===== src/rtl/arith_unit_pipe.sv =====
// Registered add/subtract unit: eight opcodes, carry chaining, signed saturation,
// an internal accumulator and status flags behind valid/ready handshakes (latency 1).
module arith_unit_pipe #(
    parameter int WIDTH = 8
) (
    input  logic             clk,
    input  logic             rst_n,
    input  logic             in_valid,
    output logic             in_ready,
    input  logic [WIDTH-1:0] a,
    input  logic [WIDTH-1:0] b,
    input  logic [2:0]       op,
    output logic             out_valid,
    input  logic             out_ready,
    output logic [WIDTH-1:0] result,
    output logic             carry,
    output logic             overflow,
    output logic             zero,
    output logic             negative,
    output logic [WIDTH-1:0] acc
);

    typedef enum logic [2:0] {
        OP_ADD     = 3'b000,
        OP_SUB     = 3'b001,
        OP_ADC     = 3'b010,
        OP_SBB     = 3'b011,
        OP_ACC_ADD = 3'b100,
        OP_ACC_CLR = 3'b101,
        OP_SADD    = 3'b110,
        OP_SSUB    = 3'b111
    } opcode_e;

    localparam logic [WIDTH-1:0] SMAX = {1'b0, {(WIDTH-1){1'b1}}};
    localparam logic [WIDTH-1:0] SMIN = {1'b1, {(WIDTH-1){1'b0}}};

    logic             r_outValid;
    logic [WIDTH-1:0] r_result;
    logic             r_carry;
    logic             r_overflow;
    logic             r_zero;
    logic             r_negative;
    logic [WIDTH-1:0] r_acc;
    logic             r_cf;

    opcode_e          w_op;
    logic             w_accept;
    logic [WIDTH-1:0] w_opA;
    logic [WIDTH-1:0] w_opB;
    logic             w_isSub;
    logic             w_cin;
    logic [WIDTH:0]   w_uWide;
    logic [WIDTH:0]   w_sWide;
    logic [WIDTH-1:0] w_raw;
    logic             w_rawOverflow;
    logic [WIDTH-1:0] w_final;
    logic             w_carry;
    logic             w_overflow;

    assign w_op     = opcode_e'(op);
    assign in_ready = !r_outValid || out_ready;
    assign w_accept = in_valid && in_ready;

    // Unsigned and sign-extended datapaths share operands; the signed one yields true overflow even with carry-in.
    always_comb begin
        w_opA   = (w_op == OP_ACC_ADD) ? r_acc : a;
        w_opB   = (w_op == OP_ACC_ADD) ? a : b;
        w_isSub = (w_op == OP_SUB) || (w_op == OP_SBB) || (w_op == OP_SSUB);
        w_cin   = ((w_op == OP_ADC) || (w_op == OP_SBB)) ? r_cf : 1'b0;
        if (w_isSub) begin
            w_uWide = {1'b0, w_opA} - {1'b0, w_opB} - {{WIDTH{1'b0}}, w_cin};
            w_sWide = {w_opA[WIDTH-1], w_opA} - {w_opB[WIDTH-1], w_opB} - {{WIDTH{1'b0}}, w_cin};
        end else begin
            w_uWide = {1'b0, w_opA} + {1'b0, w_opB} + {{WIDTH{1'b0}}, w_cin};
            w_sWide = {w_opA[WIDTH-1], w_opA} + {w_opB[WIDTH-1], w_opB} + {{WIDTH{1'b0}}, w_cin};
        end
        w_raw         = w_uWide[WIDTH-1:0];
        w_rawOverflow = w_sWide[WIDTH] ^ w_sWide[WIDTH-1];
    end

    always_comb begin
        w_final    = w_raw;
        w_carry    = w_uWide[WIDTH];
        w_overflow = w_rawOverflow;
        case (w_op)
            OP_ACC_CLR: begin
                w_final    = '0;
                w_carry    = 1'b0;
                w_overflow = 1'b0;
            end
            OP_SADD, OP_SSUB: begin
                // Overflow direction follows operand A's sign for both add and subtract.
                if (w_rawOverflow) begin
                    w_final = w_opA[WIDTH-1] ? SMIN : SMAX;
                end
            end
            default: begin
                w_final = w_raw;
            end
        endcase
    end

    always_ff @(posedge clk or negedge rst_n) begin
        if (!rst_n) begin
            r_outValid <= 1'b0;
            r_result   <= '0;
            r_carry    <= 1'b0;
            r_overflow <= 1'b0;
            r_zero     <= 1'b0;
            r_negative <= 1'b0;
            r_acc      <= '0;
            r_cf       <= 1'b0;
        end else if (w_accept) begin
            r_outValid <= 1'b1;
            r_result   <= w_final;
            r_carry    <= w_carry;
            r_overflow <= w_overflow;
            r_zero     <= (w_final == '0);
            r_negative <= w_final[WIDTH-1];
            r_cf       <= w_carry;
            if (w_op == OP_ACC_ADD) begin
                r_acc <= w_final;
            end else if (w_op == OP_ACC_CLR) begin
                r_acc <= '0;
            end
        end else if (out_ready) begin
            r_outValid <= 1'b0;
        end
    end

    assign out_valid = r_outValid;
    assign result    = r_result;
    assign carry     = r_carry;
    assign overflow  = r_overflow;
    assign zero      = r_zero;
    assign negative  = r_negative;
    assign acc       = r_acc;

endmodule


===== config.mk =====
export PLATFORM = ihp-sg13g2
export DESIGN_NAME = arith_unit_pipe
export DESIGN_NICKNAME = d
export VERILOG_FILES = /design/src/rtl/arith_unit_pipe.sv
export SDC_FILE = /design/constraint.sdc
export NUM_CORES = 1
export LEC_CHECK = 0
export ABC_CLOCK_PERIOD_IN_PS = 2100
export BUFFER_PORTS_ARGS = -buffer_cell sg13g2_buf_2
export CORE_MARGIN = 20
export CORE_UTILIZATION = 25
export CTS_BUF_LIST = sg13g2_buf_16
export CTS_CLUSTER_DIAMETER = 120
export DETAILED_ROUTE_END_ITERATION = 8
export MAX_ROUTING_LAYER = Metal4
export PLACE_DENSITY = 0.38
export SETUP_SLACK_MARGIN = 0.3
export SYNTH_ARGS = -nofsm -noshare
export SYNTH_HDL_FRONTEND = slang
export SYNTH_SLANG_ARGS = --single-unit

===== constraint.sdc =====
create_clock -name clk -period 2.1 [get_ports clk]
set_input_delay 0.105 -clock clk [delete_from_list [all_inputs] [get_ports clk]]
set_output_delay 0.105 -clock clk [all_outputs]
set_load 0.03 [all_outputs]

==> summary.txt, run 1 <==
Max Cap Viol -> 0
Final Skew -> 0.000604 ns
final setup fails -> 14
Sink Count -> 20
hold_buf cts -> 0
Placement Rows -> 33
failing checks -> negative setup slack
PwrDens -> 317 nW/um^2
Non-Filler Instances -> 518
post-synthesis cell area -> 4300 um^2
critical path endpoint category -> flip-flop
CP arrival -> 2.18 ns
Ys Warns -> 1
grt ovf -> 0
boundary pin count -> 45
fin. max-slew vios -> 0
Die W -> 171 um
TritonRoute pass-1 iters -> 4
CTS tree -> built
top cell type's share of synthesized area -> 22.8%
first-pass GRT wire length -> 20,200 um
final worst slack -> -0.0777 ns
xor/xnor share of the synthesized area -> 5.06%
placed cell areas -> 5370 um^2
RSZ-0062 raised after global routing -> true
DRT iter0 DRCs -> 133
pins over their fanout limit -> 0
Synth Area per Inst -> 12.8 um^2
Slew headroom -> 85.3%
Fillers -> 1,124
I/O Buffers -> 44
Final Cycle Share -> 104%
Hold Violations, Final -> 0
Crit Path Class -> flip-flop to flip-flop
Core ar. -> 16,300 um^2
gpl congestion -> 0.607
Max Root-Sink Buffers -> 2
Via-to-Cell Ratio -> 5.83
# placed instances -> 466
worst min path class -> input port to flip-flop
commonest non-fill, non-tap cell in the layout -> buf_1
Period minus WS final -> 2.18 ns
Crit Path Max Fanout -> 3
complex-gate fraction of the synthesized area -> 26.8%
simple-gate share of the synthesized area -> 30.2%
Diodes inserted -> 0
drt drc -> 0
Seq. cell area -> 982 um^2
die area -> 29,300 um^2
status -> complete, but fails checks
initial antenna violation count -> 0
VDD IR max -> 4.70 mV
Static Leak -> 668 nW
n_taps -> 0
clock latency on the worst-skew pair -> 0.13 ns
cts bufs inserted -> 5
CTS H-tree lvls -> 2
most frequent cells in the layout -> 116 x buf_1, 63 x buf_2, 43 x o21ai_1
Post-DP HPWL -> 10,400 um
area delta synth->final -> 39.4%
post-synthesis mux area share -> 7.30%
root buffer cell -> buf_16
Worst-path clk slew -> 0.02 ns
die height -> 171 um
final instance area -> 6000 um^2
CP required -> 2.10 ns
Syn Nets -> 360
ranking of synthesized cells by area -> dfrbpq_1 23%, o21ai_1 9.1%, mux2_1 5.9%, nand2_1 5.2%, xnor2_1 5.1%
starting density of the core -> 26.4%
main combinational cell family by area after synthesis -> simple AND/OR/NAND/NOR gates
area of the multi-input gates -> 3030 um^2
post-synthesis sequential area ratio -> 22.8%
antenna-violating nets left -> 0
DR vias -> 3,019
Yosys top cell by area -> dfrbpq_1
Fmax achieved -> 459 MHz
Synth Instances -> 337
worst slack, placed -> -0.263 ns
Avg WL per Cell -> 25.0 um
GRT Util Overall -> 8.32%
ratio of cells with drive above 1 in the final layout -> 20.1%
pin count of the biggest net entering global routing -> 9
routed wire length -> 13,000 um
Yosys cell types -> 39
vias in the first global route -> 3,230
Seq cells post-synth -> 20
Nets -> 540
Worst setup SP type -> flip-flop
Least-Margin Pin Slew -> 0.369 ns
==> stage by stage <==
stage	total power [mW]	utilization, %	hold slack, ns	setup TNS, ns
floorplan	1.10	-	0.202	0
global placement	1.38	33.0	0.272	-2.02
detailed placement	1.37	33.0	0.274	-2.88
CTS	1.90	36.2	0.130	-0.0157
global route	2.01	36.8	0.137	-3.21
finish	1.90	36.8	0.136	-0.461
==> kinds of logic (layout without fill, tap and decap cells) <==
family | Yosys count | after routing
simple gates | 143 | 143
mux | 17 | 17
buf+inv | 33 | 214
compound gates | 109 | 109
flops | 20 | 20
xor+xnor | 15 | 15
==> registers in the layout, indices dropped and copies added (netlist names) <==
signal and cells:
acc 8, result 8, carry 1, out_valid 1, overflow 1, zero 1
==> synth_stat cells (all sizes together) <==
library cell and number:
nand3 12, nor4 7, mux2 17, inv 17, and2 15, or3 1
or2 5, nor2 21, and3 2, dfrbpq 20, or4 1, a221oi 11
nand4 6, a21o 17, nand2 32, nor3 6, o21ai 43, nand3b 5
xnor2 15, buf 16, nand2b 17, nor2b 11, and4 2, a21oi 24
a22oi 14
==> per-layer routing <==
metal	vias up	share of wire, %	track usage [%]	wire [um]
Metal1	1586	-	-	-
Metal2	1396	53	14.4	6800
Metal3	37	46	10.0	5950
Metal4	0	1.6	0	207
Metal5	-	0	-	0
==> timing repair <==
item,4_1_cts,5_1_grt
gates resized for setup,8,8
pin swaps,23,21
setup buffers,33,11
endpoints found under the setup margin,19,19
hold endpoints to repair,0,0
==> layout make-up <==
class	instances	area share, %
clock buffer	5	3.78
clock inverter	3	0.272
inverter	17	1.69
multi-input combinational	284	50.5
sequential	20	16.4
timing repair buffer	189	27.3
==> path summary, 6_finish.rpt <==
| path | from | endpoint | slack, ns | depth (start not counted) |
|---|---|---|---|---|
| setup / recovery | carry | zero | -0.08 | 19 |
| hold / removal | in_valid | out_valid | 0.14 | 2 |
| setup reg to reg | carry | zero | -0.08 | 19 |
| hold reg to reg | zero | zero | 0.28 | 2 |
| max in group asynchronous | rst_n | acc[2] | 1.59 | 2 |
| min in group asynchronous | rst_n | out_valid | 0.20 | 1 |
==> critical path: stages (launching register included) <==
cell	delay, ns
dfrbpq_2	0.18
and2_1	0.08
o21ai_1	0.12
a22oi_1	0.13
a221oi_1	0.21
buf_1	0.12
buf_1	0.06
buf_1	0.06
buf_1	0.07
buf_1	0.07
buf_1	0.07
buf_1	0.07
buf_1	0.07
buf_1	0.07
o21ai_1	0.09
xnor2_1	0.13
and2_1	0.12
a21o_1	0.10
nand4_1	0.13
o21ai_1	0.10
==> power by group <==
group / internal [mW] / switching (mW)
Sequential: 0.634 / 0.0450
Clock: 0.351 / 0.128
Combinational: 0.338 / 0.408
Total: 1.32 / 0.581
(Power assumes the default switching activity.)
==> run 2: changes to the inputs <==
--- a/config.mk
+++ b/config.mk
@@ -5,15 +5,14 @@
 export SDC_FILE = /design/constraint.sdc
 export NUM_CORES = 1
 export LEC_CHECK = 0
-export ABC_CLOCK_PERIOD_IN_PS = 2100
+export ABC_CLOCK_PERIOD_IN_PS = 1800
 export BUFFER_PORTS_ARGS = -buffer_cell sg13g2_buf_2
 export CORE_MARGIN = 20
 export CORE_UTILIZATION = 25
 export CTS_BUF_LIST = sg13g2_buf_16
 export CTS_CLUSTER_DIAMETER = 120
 export DETAILED_ROUTE_END_ITERATION = 8
-export MAX_ROUTING_LAYER = Metal4
-export PLACE_DENSITY = 0.38
+export PLACE_DENSITY = 0.39
 export SETUP_SLACK_MARGIN = 0.3
 export SYNTH_ARGS = -nofsm -noshare
 export SYNTH_HDL_FRONTEND = slang
==> constraint.sdc (replaced) <==
create_clock -name clk -period 1.8 [get_ports clk]
set_input_delay 0.09 -clock clk [delete_from_list [all_inputs] [get_ports clk]]
set_output_delay 0.09 -clock clk [all_outputs]
set_load 0.03 [all_outputs]
==> run 2 against run 1 <==
Net effect: clock skew is essentially flat; final cell count up 2.1%; critical endpoint unchanged; via count shrank 1.6%; worst hold slack worse by 0.0066 ns; die area unchanged; non-clock buffer count increased by 11; the flow still finishes with violations (negative setup slack); power rose by 15%.
==> summary.txt, run 2 (synthesis gave the netlist of run 1 again) <==
status -> complete, but fails checks
failing checks -> negative setup slack
Final Cycle Share -> 111%
VDD IR max -> 8.51 mV
Avg WL per Cell -> 23.3 um
hold_buf cts -> 0
worst path cell trace -> and2_1 -> buf_1 -> a22oi_1 -> a221oi_1 -> a21o_1 -> a21oi_2 -> o21ai_1 -> and3_2 -> mux2_1 -> a22oi_1 -> nand4_1 -> o21ai_1
Tot Pwr -> 2.19 mW
DR vias -> 2,971
die height -> 171 um
Worst setup SP type -> flip-flop
Least-Margin Pin Slew -> 0.343 ns
CP required -> 1.80 ns
Min Hold Slack -> 0.129 ns
area of the multi-input gates -> 3010 um^2
grt ovf -> 0
CTS tree -> built
vias in the first global route -> 3,210
Period minus WS final -> 2.00 ns
worst hold start -> in_valid
root buffer cell -> buf_16
I/O Buffers -> 44
fin. max-slew vios -> 0
routed wire length on Metal4 -> 228 um
most frequent cells in the layout -> 133 x buf_1, 59 x buf_2, 43 x o21ai_1
placed cell areas -> 5610 um^2
# placed instances -> 506
Seq. cell area -> 982 um^2
cts bufs inserted -> 5
clock latency on the worst-skew pair -> 0.13 ns
Sink Count -> 20
Crit Path Max Fanout -> 4
ratio of cells with drive above 1 in the final layout -> 17.6%
pin count of the biggest net entering global routing -> 9
critical path endpoint category -> flip-flop
Die W -> 171 um
Nets -> 551
RSZ-0062 raised after global routing -> true
Max Root-Sink Buffers -> 2
wire length on Metal2 -> 6240 um
antenna-violating nets left -> 0
Diodes inserted -> 0
Final Skew -> 0.000847 ns
Fillers -> 1,144
Hold Violations, Final -> 0
FF-to-FF path depth -> 12
Crit path largest cell delay -> 0.22 ns
final worst slack -> -0.205 ns
FF-to-FF Start -> carry
pins over their fanout limit -> 0
initial antenna violation count -> 0
n_taps -> 0
DRT iter0 DRCs -> 72
Post-DP HPWL -> 10,400 um
Setup TNS -> -3.14 ns
first-pass GRT wire length -> 19,500 um
CP max stage cell -> and3_2
CP arrival -> 2.01 ns
drt drc -> 0
hold path endpoint -> out_valid
Static Leak -> 661 nW
Max Cap Viol -> 0
WL Metal3 -> 5870 um
routed wire length -> 12,300 um
starting density of the core -> 26.4%
boundary pin count -> 45
Slew headroom -> 86.3%
FF-to-FF End -> zero
commonest non-fill, non-tap cell in the layout -> buf_1
Via-to-Cell Ratio -> 5.62
Placement Rows -> 33
final setup fails -> 19
TritonRoute pass-1 iters -> 5
area delta synth->final -> 39.9%
die area -> 29,300 um^2
Worst-path clk slew -> 0.02 ns
CTS H-tree lvls -> 2
worst slack, placed -> -0.371 ns
Core ar. -> 16,300 um^2
final instance area -> 6020 um^2
worst min path class -> input port to flip-flop
fin util -> 37.0%
gpl congestion -> 0.491
GRT Util Overall -> 5.72%
Non-Filler Instances -> 529
PwrDens -> 363 nW/um^2
Fmax achieved -> 499 MHz
Crit Path Class -> flip-flop to flip-flop
Cells on Worst Hold Path -> 2
R2R setup slack -> -0.20 ns
[run 2: how the worst max path moves through the flow]
stage | startpoint | slack [ns] | endpoint
6_report | carry | -0.20 | zero
3_5_place_dp | op[2] | -0.37 | acc[6]
4_1_cts | carry | -0.23 | result[6]
3_3_place_gp | op[2] | -0.37 | acc[6]
2_1_floorplan | carry | -0.13 | result[6]
5_1_grt | op[2] | -0.39 | acc[0]
[run 2: critical path, delay by kind of cell, from the launching register on]
kind | cells | cell delay, ns
flip-flops | 1 | 0.18
buffers and inverters | 1 | 0.08
AND/OR/NAND/NOR | 3 | 0.44
AO/OA/AOI/OAI | 7 | 1.00
multiplexers | 1 | 0.17
[run 2: where the power goes]
part	internal, mW	total, mW	switching [mW]
logic	0.382	0.842	0.460
clock network	0.409	0.552	0.142
registers	0.740	0.793	0.0532
total	1.53	2.19	0.655
[run 2: per-layer routing]
metal / GRT usage (%) / part of all wire [%]
Metal5: 0 / 0.016
Metal4: 0 / 1.8
Metal3: 10.0 / 48
Metal2: 13.2 / 51
[run 2: area by class of cell]
cell class	instances	share of cell area, %
Inverter	17	1.66
Clock buffer	5	3.77
Sequential cell	20	16.3
Multi-Input combinational cell	284	50.1
Clock inverter	3	0.271
Timing Repair Buffer	200	27.9
[run 2: repair_timing]
action	in CTS	in global routing
cloned	0	0
setup buffers	11	4
pin swaps	24	17
gates resized for setup	5	6
setup endpoints to repair	19	19
==> run 3: changes to the inputs <==
--- a/config.mk
+++ b/config.mk
@@ -5,14 +5,16 @@
 export SDC_FILE = /design/constraint.sdc
 export NUM_CORES = 1
 export LEC_CHECK = 0
-export ABC_CLOCK_PERIOD_IN_PS = 1800
+export ABC_AREA = 1
+export ABC_CLOCK_PERIOD_IN_PS = 1810
 export BUFFER_PORTS_ARGS = -buffer_cell sg13g2_buf_2
 export CORE_MARGIN = 20
 export CORE_UTILIZATION = 25
 export CTS_BUF_LIST = sg13g2_buf_16
 export CTS_CLUSTER_DIAMETER = 120
 export DETAILED_ROUTE_END_ITERATION = 8
-export PLACE_DENSITY = 0.39
+export MAX_ROUTING_LAYER = Metal4
+export PLACE_DENSITY = 0.4
 export SETUP_SLACK_MARGIN = 0.3
 export SYNTH_ARGS = -nofsm -noshare
 export SYNTH_HDL_FRONTEND = slang
==> constraint.sdc (replaced) <==
create_clock -name clk -period 1.81 [get_ports clk]
set_input_delay 0.0905 -clock clk [delete_from_list [all_inputs] [get_ports clk]]
set_output_delay 0.0905 -clock clk [all_outputs]
set_load 0.03 [all_outputs]
==> run 3 against run 2 <==
Net effect: the flow still finishes with violations (negative setup slack); clock power decreased by 2%; final cell count decreased by 2.5%; combinational power decreased by 3.0%; via count decreased by 16%; sequential power decreased by 4.9%; highest routed layer is now Metal4.
==> summary.txt, run 3 <==
Tot Pwr -> 2.11 mW
Non-Filler Instances -> 516
DR vias -> 2,497
Final Skew -> 0.000974 ns
post-synthesis sequential area ratio -> 29.2%
synth cell count leaders -> 72 x nand2_1, 40 x inv_1, 40 x o21ai_1
Nets -> 541
pin count of the biggest net entering global routing -> 9
top cell type's share of synthesized area -> 29.2%
worst path cell trace -> nand3_1 -> nand3_1 -> buf_2 -> inv_2 -> a21oi_2 -> nand2_2 -> buf_1 -> buf_1 -> buf_1 -> buf_1 -> buf_1 -> buf_1 -> buf_2 -> buf_2 -> buf_2 -> buf_1 -> buf_1 -> nor2b_2 -> a21oi_2 -> o21ai_1 -> o21ai_1 -> nor2b_2 -> o21ai_1 -> o21ai_1
Worst-path clk slew -> 0.02 ns
starting density of the core -> 26.5%
DRT iter0 DRCs -> 107
Yosys top cell by area -> dfrbpq_1
TritonRoute pass-1 iters -> 7
drt drc -> 0
pins over their fanout limit -> 0
initial antenna violation count -> 0
antenna-violating nets left -> 0
clock latency on the worst-skew pair -> 0.13 ns
Crit Path Class -> flip-flop to flip-flop
gpl congestion -> 0.642
grt ovf -> 0
boundary pin count -> 45
Crit Path Max Fanout -> 2
Static Leak -> 472 nW
CP max stage cell -> dfrbpq_1
Fmax achieved -> 452 MHz
n_taps -> 0
RSZ-0062 raised after global routing -> true
GRT Util Overall -> 7.59%
Core ar. -> 12,700 um^2
ranking of synthesized cells by area -> dfrbpq_1 29%, nand2_1 16%, o21ai_1 11%, nand3_1 7.0%, inv_1 6.5%
final setup fails -> 18
Yosys cell types -> 26
CTS tree -> built
most common cell in the synthesized netlist -> nand2_1
vias in the first global route -> 2,507
Max Cap Viol -> 0
CP arrival -> 2.22 ns
Via-to-Cell Ratio -> 4.84
Syn Nets -> 323
Crit path largest cell delay -> 0.18 ns
status -> complete, but fails checks
CTS H-tree lvls -> 2
Diodes inserted -> 0
I/O Buffers -> 44
Worst setup SP type -> flip-flop
VDD IR max -> 4.78 mV
most frequent cells in the layout -> 150 x buf_1, 54 x buf_2, 48 x nand2_1
Max Root-Sink Buffers -> 2
area delta synth->final -> 64.7%
Period minus WS final -> 2.21 ns
fin. max-slew vios -> 0
Post-DP HPWL -> 7400 um
Sink Count -> 20
Synth Instances -> 300
wire length on Metal2 -> 5520 um
Placement Rows -> 29
Synth Area per Inst -> 11.2 um^2
Setup TNS -> -4.77 ns
top_reg_cell synth -> dfrbpq_1
routed wire length -> 9830 um
cts bufs inserted -> 5
Slew headroom -> 89.4%
critical path endpoint category -> flip-flop
critical path's most frequent cell -> buf_1
routed wire length on Metal4 -> 264 um
CP required -> 1.81 ns
commonest non-fill, non-tap cell in the layout -> buf_1
Seq cells post-synth -> 20
root buffer cell -> buf_16
Avg WL per Cell -> 19.1 um
Final Cycle Share -> 122%
Fillers -> 868
Crit path max-delay family -> buffers and inverters
# placed instances -> 443
Least-Margin Pin Slew -> 0.266 ns
Hold Violations, Final -> 0
Min Hold Slack -> 0.174 ns
post-synthesis cell area -> 3360 um^2
failing checks -> negative setup slack
WL Metal3 -> 4040 um
worst slack, placed -> -0.577 ns
die height -> 156 um
Worst Path Buf+Inv -> 13
PwrDens -> 382 nW/um^2
final worst slack -> -0.404 ns
Ys Warns -> 1
first-pass GRT wire length -> 15,200 um
ratio of cells with drive above 1 in the final layout -> 28.7%
worst min path class -> input port to flip-flop
die area -> 24,300 um^2
Die W -> 156 um
[run 3: cell types whose count changed in the layout (fill, tap and decap cells not counted), sizes merged, moves of 12 or more]
cell,before,now
nand2,32,92
inv,20,44
buf,205,222
mux2,17,0
a21o,17,2
and2,15,1
nand3,12,26
a21oi,24,12
a22oi,14,2
[run 3: cell families (layout without fill, tap and decap cells)]
logic type | count (synthesis) | count (layout) | synth area share (%)
simple gates | 166 | 166 | 41.6
flops | 20 | 20 | 29.2
xor+xnor | 8 | 8 | 3.46
compound gates | 56 | 56 | 15.6
buf+inv | 50 | 266 | 10.2
[run 3: tightest hold or removal path, cell delays in order]
cell and delay (ns):
buf_2 0.05, nand2b_1 0.08, nand2_1 0.05
[run 3: metrics by stage]
stage,utilization [%],area (um^2)
3_5_place_dp,35.6,4520
4_1_cts,42.2,5350
3_3_place_gp,35.6,4520
5_1_grt,43.6,5530
6_report,43.6,5530
2_1_floorplan,-,3390
[run 3: report_power, final]
group / internal [mW] / total [mW] / switching, mW
logic: 0.359 / 0.817 / 0.458
clock network: 0.401 / 0.541 / 0.140
registers: 0.721 / 0.754 / 0.0322
total: 1.48 / 2.11 / 0.630
[run 3: path summary, 6_finish.rpt]
check,startpoint,to,slack (ns),cells after the start
max in group asynchronous,rst_n,result[6],1.15,3
min reg2reg,zero,zero,0.29,2
max,carry,acc[1],-0.40,24
min in group asynchronous,rst_n,overflow,0.20,1
min,out_ready,out_valid,0.17,3
max reg2reg,carry,acc[1],-0.40,24
[run 3: cell type report]
cell class                      instances  area, um^2  area share (%)
Inverter                               44         272            4.92
Timing Repair Buffer                  217        1870            33.8
Clock buffer                            5         227            4.10
Sequential cell                        20         980            17.7
Multi-Input combinational cell        230        2180            39.5
[run 3: repair_timing]
item	in CTS	in global routing
setup buffers	55	13
pin swaps	33	20
gates resized for setup	37	23
setup endpoints to repair	19	19
hold buffers	0	0
[run 3: metal layers]
layer / share of wire (%) / vias to the layer above / GRT usage (%)
Metal1: - / 1407 / -
Metal2: 56 / 1049 / 13.8
Metal3: 41 / 41 / 8.49
Metal4: 2.7 / 0 / 0.228
Metal5: 0 / - / -
